**config.mk**
```make
export PLATFORM = ihp-sg13g2
export DESIGN_NAME = instruction_fetch_unit
export DESIGN_NICKNAME = d
export VERILOG_FILES = /design/src/rtl/instruction_fetch_unit.sv
export SDC_FILE = /design/constraint.sdc
export NUM_CORES = 1
export LEC_CHECK = 0
export BUFFER_PORTS_ARGS = -buffer_cell sg13g2_buf_2
export CORE_UTILIZATION = 45
export CTS_CLUSTER_DIAMETER = 50
export DETAILED_ROUTE_END_ITERATION = 10
export PLACE_DENSITY = 0.73
export SKIP_CTS_REPAIR_TIMING = 1
export SYNTH_ARGS = -nofsm -noshare
export SYNTH_HDL_FRONTEND = slang
export SYNTH_SLANG_ARGS = --single-unit
```
**constraint.sdc**
```tcl
create_clock -name Clk -period 3.74 [get_ports Clk]
set_clock_uncertainty 0.15 [all_clocks]
set_input_delay 0.561 -clock Clk [delete_from_list [all_inputs] [get_ports Clk]]
set_output_delay 0.561 -clock Clk [all_outputs]
set_load 0.02 [all_outputs]
```
**src/rtl/instruction_fetch_unit.sv**
```systemverilog
// MIPS instruction fetch stage: owns the PC, drives the combinational instruction
// memory and fills the IF/ID register, handling stalls, flushes, redirects and faults.
module instruction_fetch_unit #(
    parameter logic [31:0] RESET_PC   = 32'h0000_0000,
    parameter int unsigned IMEM_WORDS = 1024
) (
    input  logic        Clk,
    input  logic        Rst_n,
    output logic [31:0] IMemAddress,
    input  logic [31:0] IMemInstruction,
    input  logic        Stall,
    input  logic        Flush,
    input  logic        BranchTaken,
    input  logic [31:0] BranchTarget,
    input  logic        JumpTaken,
    input  logic [31:0] JumpTarget,
    output logic [31:0] PC,
    output logic [31:0] ID_Instruction,
    output logic [31:0] ID_PCPlus4,
    output logic        ID_Valid,
    output logic [31:0] FetchCount,
    output logic        AddrFault
);

    typedef enum logic {RUN, FAULT} state_t;

    localparam logic [32:0] IMEM_BYTES = 33'(IMEM_WORDS) << 2;

    state_t      state;
    logic [31:0] pc_plus4;
    logic [31:0] next_pc;
    logic        redirect;
    logic        pc_load;
    logic        bad_addr;

    assign IMemAddress = PC;

    always_comb begin
        pc_plus4 = PC + 32'd4;
        redirect = BranchTaken | JumpTaken;
        pc_load  = redirect | ~Stall;
        if (BranchTaken)    next_pc = BranchTarget;
        else if (JumpTaken) next_pc = JumpTarget;
        else if (Stall)     next_pc = PC;
        else                next_pc = pc_plus4;
        // A held PC was already checked when it was loaded (or is the trusted reset PC).
        bad_addr = pc_load && ((next_pc[1:0] != 2'b00) || ({1'b0, next_pc} >= IMEM_BYTES));
    end

    always_ff @(posedge Clk or negedge Rst_n) begin
        if (!Rst_n) begin
            state          <= RUN;
            PC             <= RESET_PC;
            ID_Instruction <= '0;
            ID_PCPlus4     <= '0;
            ID_Valid       <= 1'b0;
            FetchCount     <= '0;
            AddrFault      <= 1'b0;
        end else begin
            unique case (state)
                RUN: begin
                    PC <= next_pc;
                    if (bad_addr) begin
                        state     <= FAULT;
                        AddrFault <= 1'b1;
                    end
                    if (redirect || Flush) begin
                        ID_Instruction <= '0;
                        ID_PCPlus4     <= '0;
                        ID_Valid       <= 1'b0;
                    end else if (!Stall) begin
                        ID_Instruction <= IMemInstruction;
                        ID_PCPlus4     <= pc_plus4;
                        ID_Valid       <= 1'b1;
                        FetchCount     <= FetchCount + 32'd1;
                    end
                end
                FAULT: begin
                    ID_Instruction <= '0;
                    ID_PCPlus4     <= '0;
                    ID_Valid       <= 1'b0;
                end
            endcase
        end
    end

endmodule

```
==> results of run 1 <==
==> cell families after synthesis <==
| family | after synthesis | share of synthesized area |
|---|---|---|
| DFF | 131 | 0.511 |
| AOI/OAI and AO/OA | 160 | 0.134 |
| xor gates and xnor gates | 77 | 0.0890 |
| and+or+nand+nor | 225 | 0.166 |
| muxes | 8 | 0.0116 |
| buffers and inverters | 164 | 0.0886 |
==> worst max-delay path, cell delays in order, from the launching register on <==
cell	delay, ns
dfrbpq_1	0.25
nand4_1	0.48
or4_1	0.40
nor4_1	0.20
xnor2_1	0.10
a221oi_1	0.18
and4_1	0.20
nand4_1	0.15
a21o_1	0.14
==> how the worst max path moves through the flow <==
stage,startpoint,end,cells past startpoint
floorplan,JumpTaken,FetchCount[31]$_DFFE_PN0P_,10
global placement,JumpTaken,FetchCount[31]$_DFFE_PN0P_,9
detailed placement,JumpTaken,FetchCount[31]$_DFFE_PN0P_,9
CTS,IMemAddress[5]$_DFFE_PN0N_,state$_DFF_PN0_,8
global route,IMemAddress[5]$_DFFE_PN0N_,state$_DFF_PN0_,8
finish,IMemAddress[4]$_DFFE_PN0N_,state$_DFF_PN0_,8
==> placed cells by master, fill, tap and decap left out <==
master    synthesis  routed
nand4_1          19      19
a21o_1           14      14
and3_2            1       1
nor4_2            2       2
nor3_1           11      11
xor2_1           25      25
a221oi_1         10      10
and3_1            7       7
a21oi_1          27      27
nand3_1          31      31
nor3_2            2       2
and2_1           12      12
mux2_1            8       8
or2_1             3       3
nor2b_1           7       7
nor2_1           40      40
dfrbpq_1        131     131
a22oi_1          74      74
nand2_1          47      47
nand2b_1         15      15
buf_16            0      16
and4_1            5       5
nor4_1           12      12
xnor2_1          52      52
or4_1             2       2
nand3b_1          6       6
buf_2            10     263
buf_8             1      33
buf_1            81      79
inv_1            70      73
o21ai_1          35      35
or3_1             3       3
==> per-stage QoR <==
step / hold slack, ns / instance area, µm² / worst slack [ns] / power (µW) / cells
floorplan: 0.170 / 12600 / 1.44 / 2040 / 765
global placement: 0.126 / 14800 / 1.13 / 2150 / 1013
detailed placement: 0.132 / 14800 / 1.05 / 2150 / 1013
CTS: 0.139 / 16300 / 1.39 / 3930 / 1065
global route: 0.150 / 16300 / 1.18 / 4020 / 1065
finish: 0.135 / 16300 / 1.36 / 3920 / 1065
==> metal layers <==
metal	up-vias	part of all wire
Metal1	3298	-
Metal2	2950	0.49
Metal3	144	0.47
Metal4	6	0.033
Metal5	-	0.0017
==> area by class of cell <==
| type | instances | area [µm²] | area share |
|---|---|---|---|
| clock buffers | 49 | 1500 | 0.0922 |
| inverters | 70 | 381 | 0.0234 |
| multi-input cells | 470 | 5030 | 0.309 |
| clock inverters | 3 | 16.3 | 0.00100 |
| repair buffers | 342 | 2960 | 0.181 |
| flip-flops and latches | 131 | 6420 | 0.393 |
==> power groups by stage <==
| stage | Clock [µW] | Sequential [µW] | Combinational [µW] |
|---|---|---|---|
| after floorplan | 0 | 1940 | 99.9 |
| after global placement | 0 | 1940 | 208 |
| after detailed placement | 0 | 1940 | 209 |
| after CTS | 1790 | 1920 | 210 |
| after global routing | 1860 | 1930 | 229 |
| final | 1780 | 1920 | 211 |
==> flip-flops by register name, indices dropped and copies added (netlist names) <==
register,count
IMemAddress,32
AddrFault,1
state,1
ID_PCPlus4,32
FetchCount,32
ID_Valid,1
ID_Instruction,32
==> impl_metrics.env, run 1 <==
export IMPL_max_cap_viol_count=0
export IMPL_fin_setup_tns_ns=0
export IMPL_die_h_um=202
export IMPL_ys_warnings_count=1
export IMPL_holdPathEnd="ID_PCPlus4[31]$_DFFE_PN0P_"
export IMPL_crit_path_end_kind="register"
export IMPL_grt_busiest_layer="Metal2"
export IMPL_irDropWorstVdd_mv=5.53
export IMPL_grt_total_usage=0.104
export IMPL_rsz0062_at_grt="false"
export IMPL_yosys_top_cells_area="dfrbpq_1 51%, a22oi_1 6.4%, xnor2_1 6.0%"
export IMPL_fmax_mhz=421
export IMPL_use_metal3=0.175
export IMPL_p_clk_frac=0.455
export IMPL_pwr_share_comb=0.054
export IMPL_wl_metal3_mm=15.4
export IMPL_place_gp_congestion=0.590
export IMPL_grt_max_degree=17
export IMPL_io_pins=264
export IMPL_pwr_share_seq=0.491
export IMPL_synth_top_area_frac=0.511
export IMPL_seq_area_frac_synth=0.511
export IMPL_cts_buffer_depth=3
export IMPL_switching_share=0.168
export IMPL_power_leakage_uw=0.786
export IMPL_grtUsagemetal2=0.245
export IMPL_syn_to_final_growth_pct=29.8
export IMPL_num_rows=43
export IMPL_yosys_top_cells_count="131 x dfrbpq_1, 81 x buf_1, 74 x a22oi_1"
export IMPL_rr_endpoint="state$_DFF_PN0_"
export IMPL_core_um2=27100
export IMPL_slew_violations=0
export IMPL_required_ns=3.83
export IMPL_min_from="ID_PCPlus4[31]$_DFFE_PN0P_"
export IMPL_synth_seq_cells=131
export IMPL_synth_area_um2=12600
export IMPL_fill_cells=1410
export IMPL_reg2reg_from="IMemAddress[4]$_DFFE_PN0N_"
export IMPL_syn_inst=765
export IMPL_setup_viol=0
export IMPL_start_util=0.464
export IMPL_clkSinkCount=131
export IMPL_die_area_um2=40800
export IMPL_grt_pass1_vias=6569
export IMPL_synth_nets=867
export IMPL_clkSlewWorstSetupHoldPaths_ns=0.02
export IMPL_violations="max-fanout violations"
export IMPL_syn_area_per_cell_um2=16.4
export IMPL_drive_above_1_share=0.298
export IMPL_metal2_length_mm=16.0
export IMPL_avgViaCountPerCell=6.01
export IMPL_cts_tree="done"
export IMPL_drt_drc_violations_left=0
export IMPL_status="finished, violations left"
export IMPL_power_density_nw_per_um2=240
export IMPL_grt_util_metal4=0.00260
export IMPL_nNetsFinal=1166
export IMPL_grt_antenna_before_repair=0
export IMPL_wl_per_cell_um=30.6
export IMPL_routed_wl_mm=32.6
export IMPL_clock_latency_ns=0.37
export IMPL_slew_headroom=0.788
export IMPL_cts_buffers=49
export IMPL_hold_viol=0
export IMPL_hpwlAfterDp_mm=25.9
export IMPL_drv_fanout=1
export IMPL_cellInternalPower_uw=3260
export IMPL_port_buffers=263
export IMPL_finalCritPeriodShare=0.635
export IMPL_worstHoldPathType="reg2reg"
export IMPL_final_util=0.603
export IMPL_ys_types=32
export IMPL_crit_type="reg2reg"
export IMPL_r2r_setup_slack_ns=1.36
export IMPL_grt_overflow=0
export IMPL_grt_pass1_wl_mm=48.2
export IMPL_dr_total_vias=6398
export IMPL_antennaDiodeCount=0
export IMPL_drtPass1Iterations=5
export IMPL_final_antenna_net_count=0
export IMPL_r2r_cells=8
export IMPL_cts_root_buf="buf_8"
export IMPL_holdPathStages=2
export IMPL_yosys_most_used_dff="dfrbpq_1"
export IMPL_h_tree_depth=5
export IMPL_wl_metal4_mm=1.07
export IMPL_p_sw_uw=656
export IMPL_cp_start_kind="register"
export IMPL_crit_arrival_ns=2.47
export IMPL_cp_max_fo=8
export IMPL_synth_largest_area_cell="dfrbpq_1"
export IMPL_die_w_um=202
export IMPL_drt_initial_drc_count=383
export IMPL_tap_cells=0
export IMPL_tightestPinTransition_ns=0.531
export IMPL_period_minus_slack_ns=2.38
export IMPL_yosysMostFrequentCell="dfrbpq_1"
Power figures use the tool's default switching activity.
==> inputs of run 2 (changes only) <==
ABC_AREA = 1   (was unset)
clock period = 2.3 ns   (was 3.74 ns; I/O delays follow)
==> run 2 against run 1 <==
The run ends with max-fanout violations, negative setup slack unresolved. Sequential power grew 57%. Non-clock buffer count grew 94. Core utilization grew 4.8 points. Global-route usage grew 0.32 points. Worst setup slack lost 1.7 ns. Routed wire length grew 8.5%. Register-to-register slack lost 1.7 ns. Synthesized cell count grew 14%. Worst hold slack lost 0.13 ns. First-iteration DRC count grew 0.26%. Final cell count grew 22%. Final area grew 7.6%. Critical path type unchanged. Largest cell class unchanged. Highest routed layer unchanged.
==> impl_metrics.env, run 2 <==
export IMPL_status="finished, violations left"
export IMPL_violations="max-fanout violations, negative setup slack"
export IMPL_worstHoldPathType="in2reg"
export IMPL_synth_nets=977
export IMPL_grt_overflow=0
export IMPL_drtPass1Iterations=5
export IMPL_syn_area_per_cell_um2=14.3
export IMPL_cts_buffers=49
export IMPL_crit_path_end_kind="register"
export IMPL_min_from="IMemInstruction[3]"
export IMPL_critPathTopFamily="buffers and inverters"
export IMPL_wl_per_cell_um=27.3
export IMPL_holdPathStages=3
export IMPL_p_clk_frac=0.468
export IMPL_seq_area_frac_synth=0.514
export IMPL_ys_types=26
export IMPL_final_util=0.650
export IMPL_io_pins=264
export IMPL_drv_fanout=1
export IMPL_reg2reg_from="IMemAddress[2]$_DFFE_PN0N_"
export IMPL_switching_share=0.165
export IMPL_grt_pass1_vias=7207
export IMPL_cellInternalPower_uw=5200
export IMPL_finalCritPeriodShare=1.13
export IMPL_ys_warnings_count=1
export IMPL_max_cap_viol_count=0
export IMPL_synth_largest_area_cell="dfrbpq_1"
export IMPL_start_util=0.463
export IMPL_yosys_top_cells_count="207 x nand2_1, 131 x dfrbpq_1, 118 x inv_1"
export IMPL_grt_total_usage=0.107
export IMPL_worst_path_stages=29
export IMPL_rsz0062_at_grt="true"
export IMPL_synthMuxAreaShare=0.00145
export IMPL_synth_compound_area_frac=0.136
export IMPL_r2r_cells=29
export IMPL_required_ns=2.38
export IMPL_slowest_stage="dfrbpq_2"
export IMPL_finalInstanceArea_um2=17600
export IMPL_avgViaCountPerCell=5.71
export IMPL_crit_arrival_ns=2.69
export IMPL_cts_root_buf="buf_8"
export IMPL_pwr_share_seq=0.483
export IMPL_cpMostUsedCell="buf_1"
export IMPL_tightestPinTransition_ns=0.240
export IMPL_synth_top_area_frac=0.514
export IMPL_port_buffers=263
export IMPL_cp_max_fo=2
export IMPL_fin_hold_ws_ns=0.00460
export IMPL_final_antenna_net_count=0
export IMPL_dr_total_vias=7407
export IMPL_drt_initial_drc_count=384
export IMPL_hpwlAfterDp_mm=26.8
export IMPL_clkSinkCount=131
export IMPL_pwr_share_comb=0.049
export IMPL_core_um2=27000
export IMPL_clkSlewWorstSetupHoldPaths_ns=0.02
export IMPL_synth_xor_xnor_area_share=0.0349
export IMPL_syn_to_final_growth_pct=40.6
export IMPL_num_rows=43
export IMPL_hold_viol=0
export IMPL_h_tree_depth=5
export IMPL_die_h_um=202
export IMPL_cp_startpoint="IMemAddress[2]$_DFFE_PN0N_"
export IMPL_yosys_most_used_dff="dfrbpq_1"
export IMPL_yosys_top_cells_area="dfrbpq_1 51%, nand2_1 12%, o21ai_1 6.6%"
export IMPL_power_leakage_uw=0.719
export IMPL_max_stage_delay_ns=0.19
export IMPL_setup_viol=6
export IMPL_synth_comb_area_leader="simple AND/OR/NAND/NOR gates"
export IMPL_period_minus_slack_ns=2.61
export IMPL_syn_inst=875
export IMPL_tap_cells=0
export IMPL_drive_above_1_share=0.287
export IMPL_p_total_uw=6230
export IMPL_antennaDiodeCount=0
export IMPL_slew_headroom=0.904
export IMPL_place_gp_congestion=0.592
export IMPL_die_area_um2=40600
export IMPL_fmax_mhz=384
export IMPL_cts_tree="done"
export IMPL_crit_type="reg2reg"
export IMPL_clock_latency_ns=0.38
export IMPL_cts_buffer_depth=3
export IMPL_grt_antenna_before_repair=0
export IMPL_slew_violations=0
export IMPL_final_cell_mix="272 x buf_2, 192 x nand2_1, 141 x buf_1, 127 x dfrbpq_1, 120 x inv_1"
export IMPL_final_common_cell="buf_2"
export IMPL_nNetsFinal=1399
export IMPL_grt_pass1_wl_mm=49.0
export IMPL_synth_seq_cells=131
export IMPL_die_w_um=202
export IMPL_yosysMostFrequentCell="nand2_1"
export IMPL_synth_simple_area_share=0.224
export IMPL_irDropWorstVdd_mv=5.34
export IMPL_routed_wl_mm=35.4
export IMPL_drt_drc_violations_left=0
export IMPL_p_sw_uw=1030
export IMPL_grt_max_degree=17
export IMPL_placed_area_um2=15300
export IMPL_power_density_nw_per_um2=355
export IMPL_cp_start_kind="register"
export IMPL_setup_ws_ns=-0.307
export IMPL_path_buf_inv=22
export IMPL_synth_area_um2=12500
-- run 2: metal layers --
| metal | vias to the layer above | track usage | routed length (µm) |
|---|---|---|---|
| Metal1 | 3729 | - | - |
| Metal4 | 2 | 0.00143 | 1380 |
| Metal5 | - | 0 | 1 |
| Metal2 | 3450 | 0.249 | 17400 |
| Metal3 | 226 | 0.184 | 16600 |
-- run 2: cells by family after synthesis --
group,count (synthesis)
buf+inv,183
compound gates,181
flops,131
simple gates,349
xor+xnor,30
mux,1
-- run 2: worst min-delay path, stage by stage --
cell     delay [ns]
buf_2          0.06
nand2_1        0.04
o21ai_1        0.04
-- run 2: layout make-up --
| type | count | area, µm² |
|---|---|---|
| clock buffer | 49 | 1500 |
| clock inverter | 3 | 16.3 |
| fill | 1346 | 9440 |
| inverter | 118 | 644 |
| multi-input combinational | 561 | 5080 |
| sequential | 131 | 6420 |
| timing repair buffer | 436 | 3880 |
-- run 2: metrics by stage --
step / instances / TNS [ns] / setup WS [ns]
after floorplan: 875 / -0.741 / -0.258
after global placement: 1188 / -0.0953 / -0.0291
after detailed placement: 1188 / -0.567 / -0.177
after CTS: 1240 / -0.415 / -0.193
after global routing: 1298 / -3.19 / -0.487
final: 1298 / -1.36 / -0.307
-- run 2: power groups by stage --
stage / registers, µW / logic (µW) / clock network, µW
after floorplan: 3040 / 106 / 0
after global placement: 3030 / 258 / 0
after detailed placement: 3030 / 260 / 0
after CTS: 3010 / 262 / 2920
after global routing: 3010 / 329 / 3040
final: 3010 / 304 / 2910
-- run 2: worst paths after layout --
path,end,slack [ns]
worst max-delay path,ID_PCPlus4[7]$_DFFE_PN0P_,-0.31
worst min-delay path,ID_Instruction[3]$_DFFE_PN0P_,0.005
worst max register to register,ID_PCPlus4[7]$_DFFE_PN0P_,-0.31
worst min register to register,FetchCount[31]$_DFFE_PN0P_,0.13
max in group asynchronous,FetchCount[14]$_DFFE_PN0P_,1.29
min in group asynchronous,AddrFault$_DFFE_PN0P_,0.09
==> inputs of run 3 (changes only) <==
CELL_PAD_IN_SITES_DETAIL_PLACEMENT = 1   (was unset)
CELL_PAD_IN_SITES_GLOBAL_PLACEMENT = 1   (was unset)
CORE_UTILIZATION = 39   (was 45)
PLACE_DENSITY = unset   (was 0.73)
PLACE_DENSITY_LB_ADDON = 0.1   (was unset)
==> run 3 against run 2 <==
The flow still finishes with violations (max-fanout violations, negative setup slack). Sequential cell count stayed put. Count of clock-buffer cells in the layout did not move. Register-to-register slack improved by 0.21 ns. Final area is 1.9% higher. Core utilization is 7.4 points lower. First-iteration DRC count fell by 16%. Worst setup slack gained 0.21 ns. Power increased by 0.56%. Critical path depth fell by 6.
==> impl_metrics.env, run 3 (synthesized netlist as in run 2, its figures left out) <==
export IMPL_max_cap_viol_count=0
export IMPL_required_ns=2.40
export IMPL_dr_total_vias=7373
export IMPL_num_rows=46
export IMPL_final_cell_mix="279 x buf_2, 165 x nand2_1, 150 x buf_1, 128 x dfrbpq_1, 121 x inv_1"
export IMPL_final_util=0.576
export IMPL_max_stage_delay_ns=0.19
export IMPL_antennaDiodeCount=0
export IMPL_drt_initial_drc_count=322
export IMPL_setup_viol=2
export IMPL_cts_buffer_depth=3
export IMPL_crit_arrival_ns=2.50
export IMPL_die_h_um=214
export IMPL_cts_buffers=49
export IMPL_placed_area_um2=15500
export IMPL_metal2_length_mm=21.7
export IMPL_status="finished, violations left"
export IMPL_wl_metal3_mm=16.9
export IMPL_avgViaCountPerCell=5.59
export IMPL_slew_headroom=0.847
export IMPL_crit_type="reg2reg"
export IMPL_cellInternalPower_uw=5210
export IMPL_nNetsFinal=1421
export IMPL_irDropWorstVdd_mv=5.06
export IMPL_cts_root_buf="buf_8"
export IMPL_core_um2=31000
export IMPL_finalInstanceArea_um2=17900
export IMPL_grt_pass1_vias=7717
export IMPL_critPathTopFamily="simple AND/OR/NAND/NOR gates"
export IMPL_power_leakage_uw=0.818
export IMPL_p_sw_uw=1050
export IMPL_hold_viol=0
export IMPL_drive_above_1_share=0.309
export IMPL_grt_pass1_wl_mm=55.1
export IMPL_cp_max_fo=3
export IMPL_final_antenna_net_count=0
export IMPL_die_area_um2=45800
export IMPL_power_density_nw_per_um2=350
export IMPL_final_common_cell="buf_2"
export IMPL_clkSlewWorstSetupHoldPaths_ns=0.03
export IMPL_drv_fanout=1
export IMPL_clkSinkCount=131
export IMPL_pwr_share_seq=0.480
export IMPL_tightestPinTransition_ns=0.383
export IMPL_fmax_mhz=417
export IMPL_worstHoldPathType="in2reg"
export IMPL_fin_setup_tns_ns=-0.192
export IMPL_violations="max-fanout violations, negative setup slack"
export IMPL_place_gp_congestion=0.551
export IMPL_clock_latency_ns=0.37
export IMPL_tap_cells=0
export IMPL_rsz0062_at_grt="true"
export IMPL_grt_max_degree=17
export IMPL_io_pins=264
export IMPL_hpwlAfterDp_mm=29.7
export IMPL_finalNonFillerCells=1320
export IMPL_die_w_um=214
export IMPL_h_tree_depth=5
export IMPL_cp_start_kind="register"
export IMPL_p_clk_frac=0.468
export IMPL_switching_share=0.168
export IMPL_finalCritPeriodShare=1.04
export IMPL_wl_per_cell_um=29.9
export IMPL_path_buf_inv=2
export IMPL_dp_cells=1215
export IMPL_grt_total_usage=0.106
export IMPL_cts_tree="done"
export IMPL_period_minus_slack_ns=2.40
export IMPL_wl_metal4_um=916
export IMPL_routed_wl_mm=39.4
export IMPL_drt_drc_violations_left=0
export IMPL_pwr_share_comb=0.051
export IMPL_setup_ws_ns=-0.100
export IMPL_start_util=0.402
export IMPL_syn_to_final_growth_pct=43.2
export IMPL_slew_violations=0
export IMPL_crit_path_end_kind="register"
export IMPL_grt_antenna_before_repair=0
export IMPL_grt_overflow=0
export IMPL_pre_cts_slack_ns=-0.174
export IMPL_path_cells="nand2_2 > nor2_2 > nand2_2 > nor2_2 > nand2_2 > buf_8 > nor4_2 > buf_2 > nand2_2 > nand2_2 > nand2_1 > nand2_1 > a21oi_2 > nor2_1 > nand3_1 > nor2_2 > nand3_1 > nor2_1 > nand2_1 > nor2_2 > nand3_1 > nand2_1 > nand2_1"
export IMPL_slowest_stage="nor4_2"
export IMPL_port_buffers=263
export IMPL_drtPass1Iterations=4
-- run 3: path summary, 6_finish.rpt --
kind / start / end / slack (ns) / cells past startpoint
min: IMemInstruction[29] / ID_Instruction[29]$_DFFE_PN0P_ / 0.02 / 3
min in group asynchronous: Rst_n / IMemAddress[17]$_DFFE_PN0N_ / 0.12 / 1
min reg2reg: AddrFault$_DFFE_PN0P_ / AddrFault$_DFFE_PN0P_ / 0.13 / 2
max in group asynchronous: Rst_n / IMemAddress[8]$_DFFE_PN0N_ / 1.17 / 4
max reg2reg: IMemAddress[2]$_DFFE_PN0N_ / AddrFault$_DFFE_PN0P_ / -0.10 / 23
max: IMemAddress[2]$_DFFE_PN0N_ / AddrFault$_DFFE_PN0P_ / -0.10 / 23
-- run 3: worst register-to-register path, stage delays in order, from the launching register on --
cell,delay [ns]
dfrbpq_2,0.18
nand2_2,0.06
nor2_2,0.08
nand2_2,0.07
nor2_2,0.08
nand2_2,0.09
buf_8,0.09
nor4_2,0.19
buf_2,0.16
nand2_2,0.07
nand2_2,0.04
nand2_1,0.06
nand2_1,0.05
a21oi_2,0.07
nor2_1,0.07
nand3_1,0.11
nor2_2,0.09
nand3_1,0.14
nor2_1,0.09
nand2_1,0.07
nor2_2,0.05
nand3_1,0.11
nand2_1,0.06
nand2_1,0.05
-- run 3: stage by stage --
| stage | power, µW | hold slack [ns] |
|---|---|---|
| after global placement | 3300 | 0.121 |
| after detailed placement | 3300 | 0.126 |
| after global routing | 6420 | -0.00448 |
| final | 6260 | 0.0180 |
| after floorplan | 3140 | 0.145 |
| after CTS | 6230 | -0.0439 |
-- run 3: layout make-up --
type	count	area, µm²
fillers	2152	13200
inverters	118	642
clock buffers	49	1500
flip-flops and latches	131	6420
multi-input cells	561	5190
clock inverters	3	16.3
repair buffers	458	4100
-- run 3: power groups by stage --
stage	registers, µW	logic, µW	clock network (µW)
floorplan	3040	106	0
global placement	3030	270	0
detailed placement	3030	274	0
CTS	3010	276	2950
global route	3010	351	3060
finish	3010	321	2930
-- run 3: metal layers --
layer | global-route usage | share of wire
Metal2 | 0.263 | 0.55
Metal3 | 0.168 | 0.43
Metal4 | 0.00453 | 0.023
Metal5 | 0 | 0
